This design was run with modified .lib files in place of the original ASAP7 PDK's. Gate delays, capacitances and power were changed (see the excerpt below), so these are not the results of the original ASAP7. The PDK's .lef, .gds and wire RC files are unchanged.

==> src/rtl/muldiv_seq_unit.sv <==
// Iterative HI/LO multiply/divide unit: radix-2^MUL_STEP shift-add multiply,
// restoring divide, accumulate ops, with a start/busy/done handshake.
module muldiv_seq_unit #(
    parameter int WIDTH    = 32,
    parameter int MUL_STEP = 2
) (
    input  logic             clk,
    input  logic             reset,
    input  logic             start,
    input  logic [2:0]       funct,
    input  logic [WIDTH-1:0] a,
    input  logic [WIDTH-1:0] b,
    input  logic [WIDTH-1:0] hi_in,
    input  logic [WIDTH-1:0] lo_in,
    input  logic             flush,
    output logic             busy,
    output logic             done,
    output logic [WIDTH-1:0] hi_out,
    output logic [WIDTH-1:0] lo_out
);

    if ((WIDTH % MUL_STEP) != 0) begin : g_bad_step
        $error("muldiv_seq_unit: MUL_STEP must divide WIDTH");
    end

    localparam int CW = $clog2(WIDTH + 1);
    localparam logic [CW-1:0] MUL_LAST = CW'(WIDTH / MUL_STEP - 1);
    localparam logic [CW-1:0] DIV_LAST = CW'(WIDTH - 1);

    // Handshake: start is accepted only when state is IDLE, busy is low and
    // flush is low; busy stays high through the done cycle, so a start can
    // land in the cycle after done at the earliest.
    typedef enum logic [1:0] {IDLE, MUL, DIV, FIX} state_t;
    state_t state;

    logic [1:0]         op_q;      // funct[2:1]: 01 divide, 10 add-acc, 11 sub-acc
    logic               neg_p;     // product / quotient sign
    logic               neg_r;     // remainder sign (sign of a)
    logic               b_zero;
    logic [WIDTH-1:0]   a_q, hi_q, lo_q;
    logic [2*WIDTH-1:0] acc;       // product, or {remainder, dividend/quotient}
    logic [2*WIDTH-1:0] mcand;
    logic [WIDTH-1:0]   opb;       // multiplier (shifted out) or divisor
    logic [CW-1:0]      cnt;

    logic               sgn, a_neg, b_neg;
    logic [WIDTH-1:0]   a_mag, b_mag;

    always_comb begin
        sgn   = ~funct[0];
        a_neg = sgn & a[WIDTH-1];
        b_neg = sgn & b[WIDTH-1];
        a_mag = a_neg ? -a : a;
        b_mag = b_neg ? -b : b;
    end

    logic [2*WIDTH-1:0] mul_next;

    always_comb begin
        mul_next = acc;
        for (int j = 0; j < MUL_STEP; j++) begin
            if (opb[j]) mul_next = mul_next + (mcand << j);
        end
    end

    logic [WIDTH:0]     div_shift, div_trial;
    logic [2*WIDTH-1:0] div_next;

    always_comb begin
        div_shift = {acc[2*WIDTH-1:WIDTH], acc[WIDTH-1]};
        div_trial = div_shift - {1'b0, opb};
        div_next  = div_trial[WIDTH]
                  ? {div_shift[WIDTH-1:0], acc[WIDTH-2:0], 1'b0}
                  : {div_trial[WIDTH-1:0], acc[WIDTH-2:0], 1'b1};
    end

    logic [2*WIDTH-1:0] prod, mul_res, div_res, fix_res;
    logic [WIDTH-1:0]   quo_s, rem_s;

    always_comb begin
        prod    = neg_p ? -acc : acc;
        mul_res = op_q[1] ? (op_q[0] ? {hi_q, lo_q} - prod : {hi_q, lo_q} + prod)
                          : prod;
        quo_s   = neg_p ? -acc[WIDTH-1:0] : acc[WIDTH-1:0];
        rem_s   = neg_r ? -acc[2*WIDTH-1:WIDTH] : acc[2*WIDTH-1:WIDTH];
        // INT_MIN / -1 wraps to INT_MIN with zero remainder on its own.
        div_res = b_zero ? {a_q, {WIDTH{1'b1}}} : {rem_s, quo_s};
        fix_res = (op_q == 2'b01) ? div_res : mul_res;
    end

    always_ff @(posedge clk or posedge reset) begin
        if (reset) begin
            state  <= IDLE;
            busy   <= 1'b0;
            done   <= 1'b0;
            hi_out <= '0;
            lo_out <= '0;
            op_q   <= '0;
            neg_p  <= 1'b0;
            neg_r  <= 1'b0;
            b_zero <= 1'b0;
            a_q    <= '0;
            hi_q   <= '0;
            lo_q   <= '0;
            acc    <= '0;
            mcand  <= '0;
            opb    <= '0;
            cnt    <= '0;
        end else begin
            done <= 1'b0;
            if (flush) begin
                state <= IDLE;
                busy  <= 1'b0;
            end else begin
                case (state)
                    IDLE: begin
                        busy <= 1'b0;
                        if (start && !busy) begin
                            busy   <= 1'b1;
                            op_q   <= funct[2:1];
                            neg_p  <= a_neg ^ b_neg;
                            neg_r  <= a_neg;
                            b_zero <= (b == '0);
                            a_q    <= a;
                            hi_q   <= hi_in;
                            lo_q   <= lo_in;
                            mcand  <= {{WIDTH{1'b0}}, a_mag};
                            opb    <= b_mag;
                            if (funct[2:1] == 2'b01) begin
                                state <= DIV;
                                cnt   <= DIV_LAST;
                                acc   <= {{WIDTH{1'b0}}, a_mag};
                            end else begin
                                state <= MUL;
                                cnt   <= MUL_LAST;
                                acc   <= '0;
                            end
                        end
                    end
                    MUL: begin
                        acc   <= mul_next;
                        mcand <= mcand << MUL_STEP;
                        opb   <= opb >> MUL_STEP;
                        if (cnt == '0) state <= FIX;
                        else           cnt   <= cnt - CW'(1);
                    end
                    DIV: begin
                        acc <= div_next;
                        if (cnt == '0) state <= FIX;
                        else           cnt   <= cnt - CW'(1);
                    end
                    FIX: begin
                        hi_out <= fix_res[2*WIDTH-1:WIDTH];
                        lo_out <= fix_res[WIDTH-1:0];
                        done   <= 1'b1;
                        state  <= IDLE;
                    end
                    default: state <= IDLE;
                endcase
            end
        end
    end

endmodule

==> config.mk <==
export PLATFORM = asap7
export DESIGN_NAME = muldiv_seq_unit
export DESIGN_NICKNAME = d
export VERILOG_FILES = /design/src/rtl/muldiv_seq_unit.sv
export SDC_FILE = /design/constraint.sdc
export NUM_CORES = 2
export LEC_CHECK = 0
export BUFFER_PORTS_ARGS = -buffer_cell BUFx2_ASAP7_75t_R
export CORE_MARGIN = 2.5
export CORE_UTILIZATION = 45
export CORNER = WC
export CTS_CLUSTER_SIZE = 8
export DETAILED_ROUTE_END_ITERATION = 12
export SYNTH_ARGS = -nofsm -noshare
export SYNTH_HDL_FRONTEND = slang
export SYNTH_SLANG_ARGS = --single-unit
export WC_NLDM_LIB_FILES = /design/modified/asap7sc7p5t_AO_RVT_SS_nldm_211120.lib /design/modified/asap7sc7p5t_INVBUF_RVT_SS_nldm_220122.lib /design/modified/asap7sc7p5t_OA_RVT_SS_nldm_211120.lib /design/modified/asap7sc7p5t_SIMPLE_RVT_SS_nldm_211120.lib /design/modified/asap7sc7p5t_SEQ_RVT_SS_nldm_220123.lib
==> constraint.sdc <==
# times in ps, capacitances in fF
create_clock -name clk -period 3230 [get_ports clk]
set_input_delay 323 -clock clk [delete_from_list [all_inputs] [get_ports clk]]
set_output_delay 323 -clock clk [all_outputs]
set_load 2 [all_outputs]
==> asap7_excerpts/config.mk <==
# From asap7/config.mk (excerpt)
# The design's config.mk overrides what is set with ?=.
export DONT_USE_CELLS          = *x1p*_ASAP7* *xp*_ASAP7*
export DONT_USE_CELLS          += SDF* ICG*
export IO_PLACER_H             ?= M4
export IO_PLACER_V             ?= M5
export PLACE_DENSITY ?= 0.60
export MIN_ROUTING_LAYER       ?= M2
export MIN_CLK_ROUTING_LAYER   ?= M4
export MAX_ROUTING_LAYER       ?= M7
==> asap7_excerpts/tech.lef <==
# From asap7/lef/asap7_tech_1x_201209.lef (excerpt)
LAYER M1
  TYPE ROUTING ;
  DIRECTION VERTICAL ;
  PITCH 0.036 ;
  WIDTH 0.018 ;
END M1
LAYER M2
  TYPE ROUTING ;
  DIRECTION HORIZONTAL ;
  WIDTH 0.018 ;
  PITCH 0.045 0.036 ;
END M2
LAYER M3
  TYPE ROUTING ;
  DIRECTION VERTICAL ;
  PITCH 0.036 ;
  WIDTH 0.018 ;
END M3
LAYER M4
  TYPE ROUTING ;
  DIRECTION HORIZONTAL ;
  PITCH 0.048 ;
  WIDTH 0.024 ;
END M4
LAYER M5
  TYPE ROUTING ;
  DIRECTION VERTICAL ;
  PITCH 0.048 ;
  WIDTH 0.024 ;
END M5
LAYER M6
  TYPE ROUTING ;
  DIRECTION HORIZONTAL ;
  PITCH 0.064 ;
  WIDTH 0.032 ;
END M6
LAYER M7
  TYPE ROUTING ;
  DIRECTION VERTICAL ;
  PITCH 0.064 ;
  WIDTH 0.032 ;
  TYPE ROUTING ;
  DIRECTION VERTICAL ;
END M7
# From asap7/lef/asap7sc7p5t_28_R_1x_220121a.lef (excerpt)
SITE asap7sc7p5t
  CLASS CORE ;
  SIZE 0.054 BY 0.270 ;
END asap7sc7p5t
==> asap7_excerpts/setRC.tcl <==
# From asap7/setRC.tcl (excerpt)
# Resistance in kohm and capacitance in fF, per um of wire. Final timing uses extracted values instead.
set_layer_rc -layer M2 -resistance 4.62311E-02 -capacitance 1.84542E-01
set_layer_rc -layer M3 -resistance 3.63251E-02 -capacitance 1.53955E-01
set_layer_rc -layer M4 -resistance 2.03083E-02 -capacitance 1.89434E-01
set_layer_rc -layer M5 -resistance 1.93005E-02 -capacitance 1.71593E-01
set_layer_rc -layer M6 -resistance 1.18619E-02 -capacitance 1.76146E-01
set_layer_rc -layer M7 -resistance 1.25311E-02 -capacitance 1.47030E-01
set_wire_rc -signal -resistance 3.23151E-02 -capacitance 1.73323E-01
set_wire_rc -clock -resistance 5.13971E-02 -capacitance 1.44549E-01
==> asap7_excerpts/modified/cells.lib <==
/* Modified .lib (not the original ASAP7 values) */
/* An excerpt, not the whole library; the values are the modified ones that the flow read. Cells:
   for some kinds of gate, the type with the most instances after synthesis. Some cells of the worst
   setup path after layout are included. Delay tables are given for some arcs of that path, cut to
   the rows and columns near its slews and loads. Where several tables fit an arc's edges, the
   slowest sets its delay; tables that set no delay on this path are left out. Further tables are
   examples, with their first few index points only. All files have the units and conditions of the
   first. Other cells, attributes and tables are omitted. */
/* /design/modified/asap7sc7p5t_AO_RVT_SS_nldm_211120.lib (modified) */
library (asap7sc7p5t_AO_RVT_SS_nldm_211120) {
  delay_model : table_lookup;
  capacitive_load_unit (1,ff);
  leakage_power_unit : "1pW";
  time_unit : "1ps";
  voltage_unit : "1V";
  input_threshold_pct_fall : 50;
  input_threshold_pct_rise : 50;
  nom_voltage : 0.63;
  output_threshold_pct_fall : 50;
  output_threshold_pct_rise : 50;
  slew_lower_threshold_pct_fall : 10;
  slew_lower_threshold_pct_rise : 10;
  slew_upper_threshold_pct_fall : 90;
  slew_upper_threshold_pct_rise : 90;
  lu_table_template (delay_template_7x7_x1) {
    variable_1 : input_net_transition;
    variable_2 : total_output_net_capacitance;
  }
  cell (AO21x1_ASAP7_75t_R) {
    area : 0.08748;
    leakage_power () {
      value : 1627.48;
    }
    pin (Y) {
      direction : output;
      function : "(A1 * A2) + (B)";
      timing () {
        related_pin : "A2";
        timing_sense : positive_unate;
        timing_type : combinational;
        cell_rise (delay_template_7x7_x1) {
          index_1 ("20, 40");
          index_2 ("0.72, 1.44, 2.88");
          values ( \
            "35.9461, 42.3516, 54.2045", \
            "42.8047, 49.2695, 61.1085" \
          );
        }
      }
    }
    pin (A1) {
      direction : input;
      capacitance : 0.401315;
    }
    pin (A2) {
      direction : input;
      capacitance : 0.412037;
    }
    pin (B) {
      direction : input;
      capacitance : 0.41273;
    }
  }
}
/* /design/modified/asap7sc7p5t_INVBUF_RVT_SS_nldm_220122.lib (modified) */
library (asap7sc7p5t_INVBUF_RVT_SS_nldm_211120) {
  lu_table_template (delay_template_7x7_x1) {
    variable_1 : input_net_transition;
    variable_2 : total_output_net_capacitance;
  }
  cell (BUFx2_ASAP7_75t_R) {
    area : 0.0729;
    leakage_power () {
      value : 2093.35;
    }
    pin (Y) {
      direction : output;
      function : "A";
      timing () {
        related_pin : "A";
        timing_sense : positive_unate;
        timing_type : combinational;
        cell_rise (delay_template_7x7_x1) {
          index_1 ("20, 40, 80, 160");
          index_2 ("5.76, 11.52, 23.04");
          values ( \
            "68.605, 97.2009, 153.812", \
            "79.0618, 107.529, 164.155", \
            "95.077, 123.745, 180.185", \
            "117.178, 146.019, 202.447" \
          );
        }
      }
    }
    pin (A) {
      direction : input;
      capacitance : 0.602735;
    }
  }
  cell (INVx1_ASAP7_75t_R) {
    area : 0.04374;
    leakage_power () {
      value : 1159.74;
    }
    pin (Y) {
      direction : output;
      function : "!A";
      timing () {
        related_pin : "A";
        timing_sense : negative_unate;
        timing_type : combinational;
        cell_rise (delay_template_7x7_x1) {
          index_1 ("5, 10, 20");
          index_2 ("0.72, 1.44, 2.88");
          values ( \
            "17.6861, 26.0295, 42.5041", \
            "20.8358, 29.2367, 45.7302", \
            "27.0738, 35.6513, 52.1818" \
          );
        }
      }
    }
    pin (A) {
      direction : input;
      capacitance : 0.694519;
    }
  }
}
/* /design/modified/asap7sc7p5t_OA_RVT_SS_nldm_211120.lib (modified) */
library (asap7sc7p5t_OA_RVT_SS_nldm_211120) {
  lu_table_template (delay_template_7x7_x1) {
    variable_1 : input_net_transition;
    variable_2 : total_output_net_capacitance;
  }
  power_lut_template (power_template_7x7_x1) {
    variable_1 : input_transition_time;
    variable_2 : total_output_net_capacitance;
  }
  cell (OA21x2_ASAP7_75t_R) {
    area : 0.10206;
    leakage_power () {
      value : 3244.38;
    }
    pin (Y) {
      direction : output;
      function : "(A1 * B) + (A2 * B)";
      timing () {
        related_pin : "A1";
        timing_sense : positive_unate;
        timing_type : combinational;
        cell_fall (delay_template_7x7_x1) {
          index_1 ("20, 40");
          index_2 ("1.44, 2.88, 5.76");
          values ( \
            "61.8259, 70.0524, 83.5053", \
            "69.1827, 77.3549, 90.8192" \
          );
        }
      }
      internal_power () {
        related_pin : "B";
        when : "(!A1 * A2)";
        rise_power (power_template_7x7_x1) {
          index_1 ("5, 10");
          index_2 ("1.44, 2.88, 5.76");
          values ( \
            "0.114253, 0.119272, 0.123948", \
            "0.112654, 0.117496, 0.122253" \
          );
        }
      }
    }
    pin (A1) {
      direction : input;
      capacitance : 0.579696;
    }
    pin (A2) {
      direction : input;
      capacitance : 0.613504;
    }
    pin (B) {
      direction : input;
      capacitance : 0.600717;
    }
  }
}
/* /design/modified/asap7sc7p5t_SIMPLE_RVT_SS_nldm_211120.lib (modified) */
library (asap7sc7p5t_SIMPLE_RVT_SS_nldm_211120) {
  lu_table_template (delay_template_7x7_x1) {
    variable_1 : input_net_transition;
    variable_2 : total_output_net_capacitance;
  }
  power_lut_template (power_template_7x7_x1) {
    variable_1 : input_transition_time;
    variable_2 : total_output_net_capacitance;
  }
  cell (AND2x2_ASAP7_75t_R) {
    area : 0.08748;
    leakage_power () {
      value : 2823.07;
    }
    pin (Y) {
      direction : output;
      function : "(A * B)";
    }
    pin (A) {
      direction : input;
      capacitance : 0.384847;
    }
    pin (B) {
      direction : input;
      capacitance : 0.421734;
    }
  }
  cell (AND5x2_ASAP7_75t_R) {
    area : 0.2916;
    pin (Y) {
      direction : output;
      function : "(A * B * C * D * E)";
      timing () {
        related_pin : "D";
        timing_sense : positive_unate;
        timing_type : combinational;
        cell_rise (delay_template_7x7_x1) {
          index_1 ("80, 160, 320");
          index_2 ("5.76, 11.52, 23.04");
          values ( \
            "158.251, 195.323, 263.465", \
            "176.466, 214.642, 283.001", \
            "201.815, 240.562, 309.892" \
          );
        }
      }
    }
    pin (A) {
      direction : input;
      capacitance : 0.8005;
    }
    pin (B) {
      direction : input;
      capacitance : 0.761189;
    }
    pin (C) {
      direction : input;
      capacitance : 0.784591;
    }
    pin (D) {
      direction : input;
      capacitance : 0.758507;
    }
    pin (E) {
      direction : input;
      capacitance : 0.74654;
    }
  }
  cell (MAJx2_ASAP7_75t_R) {
    area : 0.13122;
    leakage_power () {
      value : 2825.18;
    }
    pin (Y) {
      direction : output;
      function : "(A * B) + (A * C) + (B * C)";
      timing () {
        related_pin : "A";
        timing_sense : positive_unate;
        timing_type : combinational;
        cell_rise (delay_template_7x7_x1) {
          index_1 ("5, 10");
          index_2 ("1.44, 2.88, 5.76");
          values ( \
            "38.052, 45.1194, 57.3581", \
            "39.8825, 46.9302, 59.1838" \
          );
        }
      }
    }
    pin (A) {
      direction : input;
      capacitance : 0.522527;
    }
    pin (B) {
      direction : input;
      capacitance : 0.983456;
    }
    pin (C) {
      direction : input;
      capacitance : 0.829664;
    }
  }
  cell (NAND2x1_ASAP7_75t_R) {
    area : 0.08748;
    leakage_power () {
      value : 1285.07;
    }
    pin (Y) {
      direction : output;
      function : "(!A) + (!B)";
      timing () {
        related_pin : "A";
        timing_sense : negative_unate;
        timing_type : combinational;
        cell_rise (delay_template_7x7_x1) {
          index_1 ("5, 10, 20");
          index_2 ("0.72, 1.44, 2.88");
          values ( \
            "19.6251, 25.8479, 38.0314", \
            "21.7807, 28.057, 40.291", \
            "26.4189, 32.657, 44.8915" \
          );
        }
      }
    }
    pin (A) {
      direction : input;
      capacitance : 0.924899;
    }
    pin (B) {
      direction : input;
      capacitance : 0.924444;
    }
  }
  cell (NOR2x1_ASAP7_75t_R) {
    area : 0.08748;
    leakage_power () {
      value : 2312.83;
    }
    pin (Y) {
      direction : output;
      function : "(!A * !B)";
    }
    pin (A) {
      direction : input;
      capacitance : 1.10004;
    }
    pin (B) {
      direction : input;
      capacitance : 1.11812;
    }
  }
  cell (NOR2x2_ASAP7_75t_R) {
    area : 0.1458;
    pin (Y) {
      direction : output;
      function : "(!A * !B)";
      timing () {
        related_pin : "B";
        timing_sense : negative_unate;
        timing_type : combinational;
        cell_fall (delay_template_7x7_x1) {
          index_1 ("40, 80, 160");
          index_2 ("1.44, 2.88");
          values ( \
            "35.5064, 44.4438", \
            "47.9932, 60.4704", \
            "66.0033, 83.2825" \
          );
        }
      }
    }
    pin (A) {
      direction : input;
      capacitance : 2.11785;
    }
    pin (B) {
      direction : input;
      capacitance : 2.25485;
    }
  }
  cell (OR3x1_ASAP7_75t_R) {
    area : 0.08748;
    leakage_power () {
      value : 1790.59;
    }
    pin (Y) {
      direction : output;
      function : "(A) + (B) + (C)";
    }
    pin (A) {
      direction : input;
      capacitance : 0.571146;
    }
    pin (B) {
      direction : input;
      capacitance : 0.531339;
    }
    pin (C) {
      direction : input;
      capacitance : 0.531881;
    }
  }
  cell (OR4x1_ASAP7_75t_R) {
    area : 0.10206;
    pin (Y) {
      direction : output;
      function : "(A) + (B) + (C) + (D)";
      timing () {
        related_pin : "B";
        timing_sense : positive_unate;
        timing_type : combinational;
        cell_fall (delay_template_7x7_x1) {
          index_1 ("80, 160, 320");
          index_2 ("0.72, 1.44");
          values ( \
            "110.93, 121.462", \
            "129.638, 140.421", \
            "160.575, 172.288" \
          );
        }
      }
    }
    pin (A) {
      direction : input;
      capacitance : 0.576148;
    }
    pin (B) {
      direction : input;
      capacitance : 0.530275;
    }
    pin (C) {
      direction : input;
      capacitance : 0.526087;
    }
    pin (D) {
      direction : input;
      capacitance : 0.545944;
    }
  }
  cell (TIEHIx1_ASAP7_75t_R) {
    area : 0.04374;
    leakage_power () {
      value : 0.959242;
    }
    pin (H) {
      direction : output;
      function : "1";
    }
  }
  cell (XNOR2x1_ASAP7_75t_R) {
    area : 0.17496;
    pin (Y) {
      direction : output;
      function : "(A * B) + (!A * !B)";
      timing () {
        related_pin : "B";
        timing_sense : positive_unate;
        timing_type : combinational;
        when : "A";
        cell_fall (delay_template_7x7_x1) {
          index_1 ("40, 80, 160, 320");
          index_2 ("2.88, 5.76, 11.52");
          values ( \
            "74.2623, 94.2109, 133.226", \
            "89.3006, 109.254, 148.316", \
            "109.689, 129.798, 168.906", \
            "135.59, 156, 194.85" \
          );
        }
      }
    }
    pin (A) {
      direction : input;
      capacitance : 1.26772;
    }
    pin (B) {
      direction : input;
      capacitance : 1.27575;
    }
  }
  cell (XNOR2x2_ASAP7_75t_R) {
    area : 0.16038;
    leakage_power () {
      value : 5411.93;
    }
    pin (Y) {
      direction : output;
      function : "(A * B) + (!A * !B)";
      internal_power () {
        related_pin : "B";
        when : "!A";
        rise_power (power_template_7x7_x1) {
          index_1 ("5, 10, 20");
          index_2 ("1.44, 2.88, 5.76");
          values ( \
            "0.516177, 0.523542, 0.530671", \
            "0.511454, 0.518663, 0.52582", \
            "0.506794, 0.514046, 0.521238" \
          );
        }
      }
    }
    pin (A) {
      direction : input;
      capacitance : 0.820994;
    }
    pin (B) {
      direction : input;
      capacitance : 0.7815;
    }
  }
}
/* /design/modified/asap7sc7p5t_SEQ_RVT_SS_nldm_220123.lib (modified) */
library (asap7sc7p5t_SEQ_RVT_SS_nldm_220123) {
  lu_table_template (delay_template_7x7) {
    variable_1 : input_net_transition;
    variable_2 : total_output_net_capacitance;
  }
  power_lut_template (passive_power_template_7x1) {
    variable_1 : input_transition_time;
  }
  cell (DFFASRHQNx1_ASAP7_75t_R) {
    area : 0.37908;
    leakage_power () {
      value : 4444.87;
    }
    pin (QN) {
      direction : output;
      function : "IQN";
      timing () {
        related_pin : "CLK";
        timing_sense : non_unate;
        timing_type : rising_edge;
        cell_rise (delay_template_7x7) {
          index_1 ("10, 20, 40");
          index_2 ("5.76, 11.52");
          values ( \
            "151.489, 199.984", \
            "156.149, 204.639", \
            "164.808, 213.375" \
          );
        }
      }
    }
    pin (CLK) {
      direction : input;
      capacitance : 0.381904;
      internal_power () {
        when : "(!D * !RESETN * !SETN * !QN)";
        rise_power (passive_power_template_7x1) {
          index_1 ("5, 10");
          values ( \
            "0.2059, 0.204375" \
          );
        }
      }
    }
    pin (D) {
      direction : input;
      capacitance : 0.464474;
    }
    pin (RESETN) {
      direction : input;
      capacitance : 0.619542;
    }
    pin (SETN) {
      direction : input;
      capacitance : 0.903241;
    }
    ff (IQN,IQNN) {
      clear : "!SETN";
      clocked_on : "CLK";
      next_state : "!D";
      preset : "!RESETN";
    }
  }
}
(results with the modified .lib)
**The excerpt's cells in the synthesized netlist**

Cells by type:

| cell | number | area (µm²) |
|---|---|---|
| XNOR2x2 | 520 | 83.398 |
| OA21x2 | 419 | 42.763 |
| NAND2x1 | 406 | 35.517 |
| AO21x1 | 382 | 33.417 |
| BUFx2 | 377 | 27.483 |
| AND2x2 | 353 | 30.880 |
| DFFASRHQNx1 | 335 | 126.992 |
| INVx1 | 311 | 13.603 |
| OR3x1 | 215 | 18.808 |
| NOR2x1 | 171 | 14.959 |
| MAJx2 | 144 | 18.896 |
| OR4x1 | 120 | 12.247 |
| XNOR2x1 | 9 | 1.575 |
| AND5x2 | 3 | 0.875 |
| NOR2x2 | 1 | 0.146 |
| TIEHIx1 | 1 | 0.044 |
| other types (36) | 1837 | 229.037 |
| total | 5604 | 690.640 |

**Worst setup path after layout, arc by arc**

Extracted parasitics: loads include the wires, and delays are computed at the effective capacitance, not at the whole load.

- Kind: reg2reg
- Clock arrival at the launching flip-flop: 260.6 ps

Arcs:

| cell | pins | edge in and out | wire delay to the input (ps) | slew at the input (ps) | fanout | load capacitance (fF) | cell delay (ps) |
|---|---|---|---|---|---|---|---|
| DFFASRHQNx1 | CLK to QN | rise to rise | 0.0 | 29.2 | 11 | 9.92 | 194.7 |
| AND5x2 | D to Y | rise to rise | 0.8 | 205.1 | 11 | 8.52 | 201.2 |
| AND5x2 | E to Y | rise to rise | 1.0 | 143.3 | 1 | 0.65 | 135.7 |
| BUFx2 | A to Y | rise to rise | 0.0 | 43.7 | 13 | 12.46 | 111.6 |
| AND4x2 | C to Y | rise to rise | 5.9 | 152.2 | 12 | 9.30 | 195.7 |
| AND3x2 | C to Y | rise to rise | 2.9 | 154.9 | 4 | 3.97 | 137.1 |
| AND3x4 | C to Y | rise to rise | 0.4 | 77.9 | 3 | 4.22 | 103.6 |
| NOR2x2 | B to Y | rise to fall | 0.3 | 55.9 | 1 | 1.32 | 39.6 |
| XNOR2x1 | B to Y | fall to fall | 0.1 | 76.3 | 3 | 3.14 | 89.5 |
| XNOR2x1 | B to Y | fall to fall | 0.3 | 102.8 | 4 | 3.34 | 98.2 |
| OR4x1 | B to Y | fall to fall | 0.3 | 90.6 | 2 | 1.19 | 120.3 |
| OR4x1 | C to Y | fall to fall | 0.1 | 46.7 | 1 | 0.60 | 101.4 |
| OA211x2 | A2 to Y | fall to fall | 0.0 | 34.3 | 2 | 1.98 | 91.2 |
| OA211x2 | A2 to Y | fall to fall | 0.4 | 42.2 | 2 | 1.73 | 93.2 |
| OA21x2 | A2 to Y | fall to fall | 0.2 | 39.8 | 2 | 1.68 | 73.2 |
| OA21x2 | A1 to Y | fall to fall | 0.2 | 29.6 | 2 | 1.89 | 67.9 |
| OA21x2 | A1 to Y | fall to fall | 0.3 | 31.5 | 1 | 0.91 | 63.0 |
| XOR2x2 | B to Y | fall to rise | 0.1 | 23.3 | 1 | 0.44 | 77.3 |
| AO21x1 | A2 to Y | rise to rise | 0.0 | 20.3 | 1 | 0.76 | 36.4 |
| OA21x2 | B to Y | rise to rise | 0.1 | 28.0 | 1 | 0.52 | 51.9 |

- Arrival time: 2356.7 ps
- Data required time: 3430.2 ps
- Setup slack: 1073.5 ps

(results with the modified .lib)
==> flow_summary_export.csv <==
group,metric,value,unit
floorplanning,die_h,44.18,µm
timing,skew,31.82,ps
clocking,clock_latency,263,ps
route,drcViolationCount,0,
clocking,cts_tree,"done",
timing,fmax,0.4637,GHz
yosys,ys_seq_area_frac,0.1839,
route,num_vias,60070,
hold_path,min_from,"lo_out[26]",
floorplanning,initial_core_util,0.4544,
setup_path,rr_endpoint,"hi_out[30]",
route,drt_iter0_drc,1571,
cells_and_area,final_core_utilization,0.4799,
cells_and_area,nets,6092,
yosys,synthFlopType,"DFFASRHQNx1",
setup_path,critical_path_required,3430,ps
route,vias_per_cell,9.513,
clocking,cts_resized,0,
hold_path,worstHoldPathCells,1,
floorplanning,dieArea,0.001951,mm²
timing,max_slew_margin,0.05252,
placed_design,hpwl,18.71,mm
clocking,cts_inserted_buffers,47,
setup_path,crit_top_cell,"OA21x2",
timing,rsz0062_at_grt,"no",
yosys,async_reset_ff_frac,1.000,
cells_and_area,final_common_cell,"XNOR2x2",
clocking,htreeDepth,2,
floorplanning,ios,201,
yosys,synth.area.top_cells,"DFFASRHQNx1 (18%), XNOR2x2 (12%), OA21x2 (6.2%), NAND2x1 (5.1%), AO21x1 (4.8%)",
timing,tns,0,ps
setup_path,path_cells,"AND5x2 > AND5x2 > BUFx2 > AND4x2 > AND3x2 > AND3x4 > NOR2x2 > XNOR2x1 > XNOR2x1 > OR4x1 > OR4x1 > OA211x2 > OA211x2 > OA21x2 > OA21x2 > OA21x2 > XOR2x2 > AO21x1 > OA21x2",
yosys,ys_seq_elements,335,
floorplanning,coreArea,0.001520,mm²
setup_path,r2r-start,"acc[3]",
clocking,clockBufferDepth,3,
clocking,cts_hold_buf,0,
yosys,synth_top_area_frac,0.1839,
yosys,synth_area_leader_cell,"DFFASRHQNx1",
setup_path,startpoint_type,"flip-flop",
route,wl_per_cell,3.727,µm
floorplanning,rows,144,
hold_path,min_to,"lo_out[26]",
route,ant_nets,0,
yosys,avgSynthCellArea,0.1232,µm²
cells_and_area,fill_cells,8152,
global_routing,grt_overflow_total,0,
yosys,synth_cell_types,52,
placed_design,post-place-cells,6264,
setup_path,path_delay_family,"simple AND/OR/NAND/NOR gates",
hold_path,hp-class,"flip-flop to flip-flop",
setup_path,critPathArrivalTime,2357,ps
floorplanning,die_w,44.18,µm
route,first_pass_iters,5,
clocking,clock-root-buffer,"BUFx8",
cells_and_area,final_cell_mix,"XNOR2x2 (520), OA21x2 (419), NAND2x1 (406), AO21x1 (382), AND2x2 (353)",
outcome,status,"complete, no violations",
global_routing,grt_util_all_layers,0.1374,
cells_and_area,layout-drive-gt1-share,0.4131,
setup_path,path_buf_inv,1,
timing,worst_slack,1073,ps
setup_path,rr_worst_depth,19,
timing,worstMarginPinSlew,303.2,ps
setup_path,worst-path-max-fanout,13,
yosys,netlist_instances,5604,
clocking,path_clk_slew,29,ps
cells_and_area,area_delta_synth_final,5.618,%
setup_path,critPathMaxStageDelay,201,ps
setup_path,cp-end-kind,"flip-flop",
timing,min_period_over_period,0.6677,
global_routing,grt_max_degree,73,
route,drt_wl_total,23.53,mm
timing,min_period,2157,ps
clocking,cts_setup_buffers,0,
cells_and_area,final_cells,6314,
setup_path,crit_type,"flip-flop to flip-flop",
global_routing,grt_pass1_wl,32.84,mm
setup_path,rrSetupSlack,1073,ps
cells_and_area,antenna_cells,0,
run,maxCapViolCount,0,
timing,hold_violations,0,
timing,maxSlewViolCount,0,
placed_design,dp_slack,1116,ps
setup_path,slowest_stage,"AND5x2",
yosys,synth_warnings,1,
global_routing,first_global_vias,49340,
clocking,numClockSinks,335,
yosys,synthesis.area,690.6,µm²
placed_design,port_buffers,200,
timing,setup_violations,0,
placed_design,globalplace.congestion,0.6571,
sequential cells by signal, summed over array words and instances (netlist names), 6 cells and up:
name / flops
hi_out: 32
opb: 32
a_q: 32
lo_out: 32
cnt: 6
hi_q: 32
acc: 64
mcand: 64
lo_q: 32
worst max path at each step:
stage          startpoint          to  depth (start not counted)
2_1_floorplan       reset      a_q[0]                          1
6_report           acc[3]  hi_out[30]                         19
3_3_place_gp       acc[4]  hi_out[30]                         19
4_1_cts            acc[4]  hi_out[30]                         19
3_5_place_dp       acc[0]  hi_out[30]                         19
5_1_grt            acc[0]  hi_out[30]                         19
per-stage QoR:
stage               hold WS [ps]  instance area (µm²)
floorplan                  100.7                705.2
global placement           105.9                714.4
detailed placement         106.7                714.4
CTS                        99.53                729.4
global route               102.5                729.4
finish                     105.9                729.4
worst register-to-register path: cells and delay by family, from the launching register on:
| family | cells | stage delay (ps) |
|---|---|---|
| simple gates | 8 | 1046 |
| flops | 1 | 195 |
| xor+xnor | 3 | 266 |
| buf+inv | 1 | 112 |
| compound gates | 7 | 478 |
metal layers:
metal | track usage | routed length (µm) | vias to the layer above
M3 | 0.2690 | 10960 | 4813
M2 | 0.3176 | 8412 | 34220
M1 | - | - | 20550
M6 | 0 | 8 | 0
M4 | 0.04955 | 3277 | 473
M5 | 0.03270 | 874 | 10
M7 | 0 | 0 | -
cell usage after synthesis (19+ instances only):
| cell type | instances |
|---|---|
| DFFASRHQNx1 | 335 |
| AOI22x1 | 36 |
| OR2x2 | 205 |
| BUFx3 | 26 |
| XNOR2x2 | 520 |
| AND3x1 | 206 |
| AOI211x1 | 26 |
| BUFx2 | 377 |
| OR3x1 | 215 |
| OA22x2 | 39 |
| OA211x2 | 117 |
| OAI21x1 | 199 |
| AO211x2 | 28 |
| NOR3x1 | 23 |
| AND5x1 | 52 |
| AO32x1 | 46 |
| XOR2x2 | 118 |
| AO21x1 | 382 |
| AOI21x1 | 128 |
| MAJx2 | 144 |
| AO221x1 | 172 |
| OAI22x1 | 29 |
| INVx1 | 311 |
| OA222x2 | 19 |
| OR4x1 | 120 |
| AND4x1 | 173 |
| NAND2x1 | 406 |
| AND2x2 | 353 |
| OR5x1 | 34 |
| OA21x2 | 419 |
| AO22x1 | 30 |
| NAND3x1 | 44 |
| AO31x2 | 26 |
| NOR2x1 | 171 |
layout make-up:
cell class,count,area [µm²],area share
clock buffer,48,14.42,0.01977
timing repair buffer,375,29.04,0.03982
tie,335,14.65,0.02009
clock inverter,2,0.5832,0.0007995
tap,361,10.53,0.01443
multi-input combinational,4547,519.3,0.7119
inverter,311,13.91,0.01907
sequential,335,127.0,0.1741
cells by family after synthesis:
group	after synthesis	share of synthesized area
buffers and inverters	721	0.06413
DFF	335	0.1839
other	1	0.00006333
and+or+nand+nor	2012	0.2731
AOI/OAI and AO/OA	1739	0.2996
adders and majority gates	149	0.02884
xor gates and xnor gates	647	0.1504
Power is not shown: default switching activity piles up to over one toggle a cycle in this logic, so the estimate is an artifact.
